$ cat src/rtl/conv_encoder_punct.sv
// K=7 rate-1/2 convolutional encoder (g0=133o, g1=171o) with 2/3 and 3/4 puncturing.
// Coded bits drain through a small queue, one per clock, with upstream throttled by Ready.
module conv_encoder_punct #(
  parameter int QDEPTH = 4
) (
  input  logic       Clk,
  input  logic       Reset,
  input  logic       Clear,
  input  logic [1:0] Rate,
  input  logic       En,
  input  logic       Data,
  output logic       Ready,
  output logic       Out,
  output logic       Out_valid
);

  logic [5:0]        sreg_q, sreg_d;
  logic [1:0]        phase_q, phase_d;
  logic [1:0]        rate_q, rate_d;
  logic [2:0]        count_q, count_d;
  logic [QDEPTH-1:0] queue_q, queue_d;
  logic              valid_q, valid_d;

  logic              accept;
  logic              pop;
  logic              bit_a, bit_b;
  logic [1:0]        phase_last;
  logic [1:0]        push_n;
  logic [1:0]        push_bits;
  logic [QDEPTH-1:0] rem;
  logic [2:0]        rem_cnt;

  // Ready already folds in !Clear, so accept never fires on a Clear edge.
  assign Ready     = (count_q != 3'(QDEPTH)) && !Clear;
  assign accept    = En && Ready;
  assign pop       = (count_q != 3'd0);
  assign bit_a     = Data ^ sreg_q[1] ^ sreg_q[2] ^ sreg_q[4] ^ sreg_q[5];
  assign bit_b     = Data ^ sreg_q[0] ^ sreg_q[1] ^ sreg_q[2] ^ sreg_q[5];
  assign Out       = queue_q[0];
  assign Out_valid = valid_q;

  always_comb begin
    case (rate_q)
      2'b01:   phase_last = 2'd1;
      2'b10:   phase_last = 2'd2;
      default: phase_last = 2'd0;
    endcase
  end

  // push_bits[0] is appended first.
  always_comb begin
    push_n    = 2'd0;
    push_bits = 2'b00;
    if (accept) begin
      case (phase_q)
        2'd0: begin
          push_n    = 2'd2;
          push_bits = {bit_b, bit_a};
        end
        2'd1: begin
          push_n    = 2'd1;
          push_bits = {1'b0, bit_a};
        end
        default: begin
          push_n    = 2'd1;
          push_bits = {1'b0, bit_b};
        end
      endcase
    end
  end

  // Popping shifts zeros in from the top so an empty queue presents Out=0.
  always_comb begin
    rem     = pop ? (queue_q >> 1) : queue_q;
    rem_cnt = count_q - {2'b00, pop};
    queue_d = rem;
    for (int i = 0; i < QDEPTH; i++) begin
      if ((push_n != 2'd0) && (3'(i) == rem_cnt))
        queue_d[i] = push_bits[0];
      if ((push_n == 2'd2) && (3'(i) == rem_cnt + 3'd1))
        queue_d[i] = push_bits[1];
    end
    count_d = rem_cnt + {1'b0, push_n};
    sreg_d  = accept ? {sreg_q[4:0], Data} : sreg_q;
    phase_d = phase_q;
    if (accept)
      phase_d = (phase_q == phase_last) ? 2'd0 : phase_q + 2'd1;
    rate_d = rate_q;
    if (Clear) begin
      queue_d = '0;
      count_d = '0;
      sreg_d  = '0;
      phase_d = '0;
      rate_d  = Rate;
    end
    valid_d = (count_d != 3'd0);
  end

  always_ff @(posedge Clk or posedge Reset) begin
    if (Reset) begin
      sreg_q  <= '0;
      phase_q <= '0;
      rate_q  <= '0;
      count_q <= '0;
      queue_q <= '0;
      valid_q <= 1'b0;
    end else begin
      sreg_q  <= sreg_d;
      phase_q <= phase_d;
      rate_q  <= rate_d;
      count_q <= count_d;
      queue_q <= queue_d;
      valid_q <= valid_d;
    end
  end

endmodule

$ cat config.mk
export PLATFORM = ihp-sg13g2
export DESIGN_NAME = conv_encoder_punct
export DESIGN_NICKNAME = d
export VERILOG_FILES = /design/src/rtl/conv_encoder_punct.sv
export SDC_FILE = /design/constraint.sdc
export NUM_CORES = 1
export LEC_CHECK = 0
export BUFFER_PORTS_ARGS = -buffer_cell sg13g2_buf_2
export CAP_MARGIN = 10
export CORE_ASPECT_RATIO = 0.75
export CORE_MARGIN = 25
export CORE_UTILIZATION = 36
export CTS_CLUSTER_DIAMETER = 40
export DETAILED_ROUTE_END_ITERATION = 6
export HOLD_SLACK_MARGIN = 0.1
export SYNTH_ARGS = -nofsm -noshare
export SYNTH_HDL_FRONTEND = slang
export SYNTH_SLANG_ARGS = --single-unit
$ cat constraint.sdc
create_clock -name Clk -period 2.7 [get_ports Clk]
set_clock_uncertainty 0.15 [all_clocks]
set_input_delay 0.135 -clock Clk [delete_from_list [all_inputs] [get_ports Clk]]
set_output_delay 0.135 -clock Clk [all_outputs]
set_load 0.02 [all_outputs]
### After elaboration in Yosys (flattened, before gate mapping)

Cells that the tools add are included.

| word-level totals | value |
|---|---|
| input port bits | 7 |
| latch bits | 0 |
| memories kept | 0 |
| register bits after elaboration | 18 |
| ROM bits | 0 |
| bits in writable memories | 0 |

| cells by class | value |
|---|---|
| add/subtract/negate cells | 4 |
| div/mod/pow operators | 0 |
| multipliers | 0 |
| reduce and logical (&&, ||, !) cells | 22 |
| mux-type cells | 21 |
| magnitude comparators | 0 |
| equal/unequal tests | 12 |
| shift-type cells | 0 |
| bitwise gates (word level) | 8 |

Operators by type and width:

| kind | count |
|---|---|
| 4-bit nonzero test | 4 |
| 2-bit by 3-bit == test with 1-bit output, first input constant | 4 |
| 2-bit 2-to-1 mux | 6 |
| 6-bit 2-to-1 mux | 2 |
| 1-bit logical AND | 10 |
| 1-bit 2-to-1 mux | 8 |
| 4-bit 2-to-1 mux | 2 |
| 2-bit case mux with 2 select lines | 2 |
| 1-bit XOR | 8 |
| 1-bit by 3-bit == test with 1-bit output, first input constant | 2 |
| 3-bit logical NOT | 2 |
| 3-bit nonzero test | 2 |
| 2-bit by 1-bit == test with 1-bit output, second input constant | 2 |
| 2-bit == test, second input constant | 2 |
| 2-bit nonzero test | 2 |
| 3-bit by 1-bit adder with 3-bit output, second input constant | 1 |
| 3-bit by 2-bit adder with 3-bit output | 1 |
| 3-bit 2-to-1 mux | 1 |
| 3-bit != test, second input constant | 1 |
| 3-bit by 1-bit subtractor with 3-bit output | 1 |
| 2-bit by 1-bit adder with 2-bit output, second input constant | 1 |
| 2-bit == test | 1 |
| 2-bit logical NOT | 1 |
| 1-bit logical NOT | 1 |

### Depth between registers and ports, before layout

| depth | value |
|---|---|
| word-level depth | 9 |
| depth in mapped cells | 6 |
| mapped depth without buffers | 5 |

### Worst setup path before layout

Ideal clock, no wire load.

| path | value |
|---|---|
| path kind | flip-flop to flip-flop |
| start point | reg count_q[0] |
| end point | reg sreg_q[2] |
| path slack | 1627 ps |
| period minus slack after synthesis | 1073 ps |
| buffers on the path | 1 |
| cell stages (with the launch flop) | 6 |
| data required time | 2427 ps |
| arrival | 800 ps |
| cell sequence | dfrbpq_1 buf_8 nor2_1 a21oi_2 nand2_2 mux2_2 |

| on the way | value |
|---|---|
| longest elaborated chain between the ends | 4 |

Ends and longest elaborated chain:

| element | RTL line | RTL |
|---|---|---|
| start, declared | 20 | `logic [2:0] count_q, count_d;` |
| start signal, assigned | 111 | `count_q <= count_d;` |
| 3-bit != test | 34 | `assign Ready = (count_q != 3'(QDEPTH)) && !Clear;` |
| 1-bit logical AND | 34 |  |
| named net Ready | 12 | `output logic Ready,` |
| 1-bit logical AND | 35 | `assign accept = En && Ready;` |
| 2-bit nonzero test (no line) | n/a |  |
| end signal, assigned | 108 | `sreg_q <= sreg_d;` |
| end, declared | 17 | `logic [5:0] sreg_q, sreg_d;` |

The timed path passes the listed nets, and every way through them passes these cells.
A chain may end at the register's enable or synchronous reset.

### Worst setup path after layout

| path | value |
|---|---|
| start point | in Clear |
| end point | reg queue_q[0] |

| on the way | value |
|---|---|
| longest elaborated chain between the ends | 9 |

Ends and longest elaborated chain:

| element | RTL line | RTL |
|---|---|---|
| start, declared | 8 | `input logic Clear,` |
| 1-bit logical NOT | 34 |  |
| 1-bit logical AND | 34 |  |
| 1-bit logical AND | 35 |  |
| 2-bit 2-to-1 mux | 54 | `if (accept) begin` |
| 2-bit nonzero test | 78 | `if ((push_n != 2'd0) && (3'(i) == rem_cnt))` |
| 1-bit logical AND | 78 |  |
| 1-bit 2-to-1 mux | 78 |  |
| 1-bit 2-to-1 mux | 80 | `if ((push_n == 2'd2) && (3'(i) == rem_cnt + 3'd1))` |
| 4-bit 2-to-1 mux | 89 | `if (Clear) begin` |
| end signal, assigned | 112 | `queue_q <= queue_d;` |
| end, declared | 21 | `logic [QDEPTH-1:0] queue_q, queue_d;` |

Parallel ways exist; a longest one is shown, timed or not.

==> flow_metrics.tcl <==
set metrics [dict create \
    vias 851 \
    holdWs_ns 0.139 \
    antenna_cells 0 \
    worst_setup_path_start_kind "primary input" \
    fmax_ghz 0.699 \
    grt_max_degree 9 \
    cap_viol_max_count 0 \
    die_area_mm2 0.0152 \
    ant_nets 0 \
    worstPathMaxFanout 6 \
    num-fill-cells 319 \
    period_share_pct 53.0 \
    fin_crit_ns 1.43 \
    antenna_found_initial 0 \
    setup_viol 0 \
    critPathMaxStageDelay_ns 0.36 \
    cts_tree "done" \
    grt_use_total_pct 3.01 \
    fin_util_pct 42.9 \
    nWellTaps 0 \
    syn_area_mm2 0.00193 \
    status "completed" \
    vias_per_cell 5.95 \
    final_cells 143 \
    drive_above_1_share_pct 12.6 \
    layout.nets 150 \
    drv_fanout 0 \
    core_mm2 0.00508 \
    drc_errors 0 \
    place_inst 130 \
    start_util_pct 37.9 \
    postSynthCellCount 117 \
    yosysUniqueCellTypes 29 \
    maxSlewHeadroom_pct 88.9 \
    p_leak_uw 0.191 \
    final-seq-area_um2 882 \
    clock_latency_ns 0.19 \
    holdPathStages 2 \
    cp.arrival_ns 1.35 \
    max-vdd-ir-drop_mv 1.42 \
    cts_max_level 2 \
    crit_slowest_cell "dlygate4sd3_1" \
    reg2regPathDepth 5 \
    cts_buffers 5 \
    clockRootBuffer "buf_4" \
    clkTransAtPathRegs_ns 0.04 \
    required_ns 2.62 \
    synth_area_per_cell_um2 16.5 \
    path_cells "dlygate4sd3_1 > buf_2 > buf_1 > nor4_2 > nor2b_1 > and2_1 > a21o_1" \
    yosysWarnings 1 \
    dp_hpwl_um 2350 \
    rsz0062_at_grt "false" \
    cts.sinks 18 \
    worstSetupPathType "in -> reg" \
    fin_setup_tns_ns 0 \
    finalHoldViolCount 0 \
    grt_pass1_wl_um 5180 \
    maxSlewViolCount 0 \
    gp_congestion 0.471 \
    clk_path_buf_depth 2 \
    power_density_mw_per_mm2 277 \
    wl_per_cell_um 21.1 \
    hold_class "reg -> reg" \
    grt_pass1_vias 889 \
    overflow 0 \
    io_buffers 9 \
    die_h_um 113 \
    routed_wl_um 3020 \
    cts_resized 0 \
    area_growth_pct 13.2 \
    multi_input_area_um2 943 \
    power_uw 605 \
    die_x_um 134 \
    rows 16 \
    drt-pass1-iter-count 3 \
    ios 10 \
    synth_nets 124 \
    end_kind "register" \
    synth-seq-cells 18 \
    tightestPinTransition_ns 0.277 \
    yosysSeqAreaShare_pct 45.8 \
    drt-initial-drc-count 37 \
]
## sequential cells by signal (all words and copies together), names as in the netlist
register / flops
rate_q: 2
queue_q: 4
phase_q: 2
Out_valid: 1
count_q: 3
sreg_q: 6
## worst paths after layout
check	from	slack [ns]	to
worst max-delay path	Clear	1.27	queue_q[0]
worst min-delay path	queue_q[3]	0.14	queue_q[3]
worst max register to register	count_q[0]	1.46	queue_q[0]
worst min register to register	queue_q[3]	0.14	queue_q[3]
max in group asynchronous	Reset	1.68	count_q[2]
min in group asynchronous	Reset	0.41	sreg_q[0]
## final cells by class
class	instances	area share, %
Multi-Input combinational cell	89	43.3
Clock inverter	2	0.499
Sequential cell	18	40.4
Clock buffer	5	3.33
Timing Repair Buffer	24	11.2
Inverter	5	1.25
## cells in the mapped netlist
cell,count,share of area [%]
dfrbpq_1,18,46
a21oi_1,11,5.2
nand2_1,9,3.4
nand3_1,8,3.8
nor2_1,8,3.0
nor2b_1,8,3.8
o21ai_1,7,3.3
mux2_1,6,5.6
inv_1,5,1.4
nor3_1,5,2.4
xnor2_1,5,3.8
nand3b_1,4,2.6
buf_4,3,2.3
nand4_1,3,1.7
a21o_1,2,1.3
xor2_1,2,1.5
a21oi_2,1,0.75
a221oi_1,1,0.75
a22oi_1,1,0.56
and2_1,1,0.47
and3_1,1,0.66
buf_1,1,0.38
buf_8,1,1.2
mux2_2,1,1.0
nand2_2,1,0.56
nor4_1,1,0.56
nor4_2,1,1.1
or2_1,1,0.47
or3_1,1,0.66
## worst max-delay path: cells and delay by family
kind | cells | cell delay, ns
and+or+nand+nor | 3 | 0.56
buffers and inverters | 3 | 0.58
AOI/OAI and AO/OA | 1 | 0.07
## power breakdown
group	total [uW]	switching (uW)	internal (uW)
clock	133	62.6	70.2
sequential	391	9.11	381
combinational	81.1	44.2	36.9
## repair_timing
action	CTS	global route
hold endpoints to repair	8	0
hold buffers	6	0
setup buffers	0	0
## routing by layer
layer   track usage (%)  wire length [um]  vias up  share of wire, %
Metal1                -                 -      474                 -
Metal2             7.04              1580      370                52
Metal5                0                 0        -                 0
Metal4                0                21        0              0.69
Metal3             5.20              1420        7                47
## per-stage QoR
stage	setup slack (ns)	area (um^2)
detailed placement	1.45	2000
floorplan	1.63	1930
global placement	1.46	2000
global route	1.20	2180
finish	1.27	2180
CTS	1.28	2180
## cells by family after synthesis
| family | synth area share [%] |
|---|---|
| AOI/OAI and AO/OA | 11.9 |
| xor gates and xnor gates | 5.27 |
| buffers and inverters | 5.27 |
| DFF | 45.8 |
| muxes | 6.69 |
| and+or+nand+nor | 25.1 |
## cells in the final DEF (no fill, tap or decap), types with 3 or more instances in the layout
cell type | Yosys | routed
dfrbpq_1 | 18 | 18
a21oi_1 | 11 | 11
nand2_1 | 9 | 9
buf_2 | 0 | 9
buf_1 | 1 | 9
nor2b_1 | 8 | 8
nor2_1 | 8 | 8
nand3_1 | 8 | 8
inv_1 | 5 | 7
o21ai_1 | 7 | 7
mux2_1 | 6 | 6
dlygate4sd3_1 | 0 | 6
xnor2_1 | 5 | 5
nor3_1 | 5 | 5
buf_4 | 3 | 5
nand3b_1 | 4 | 4
nand4_1 | 3 | 3
No activity file was read; power rests on OpenSTA's default activity.
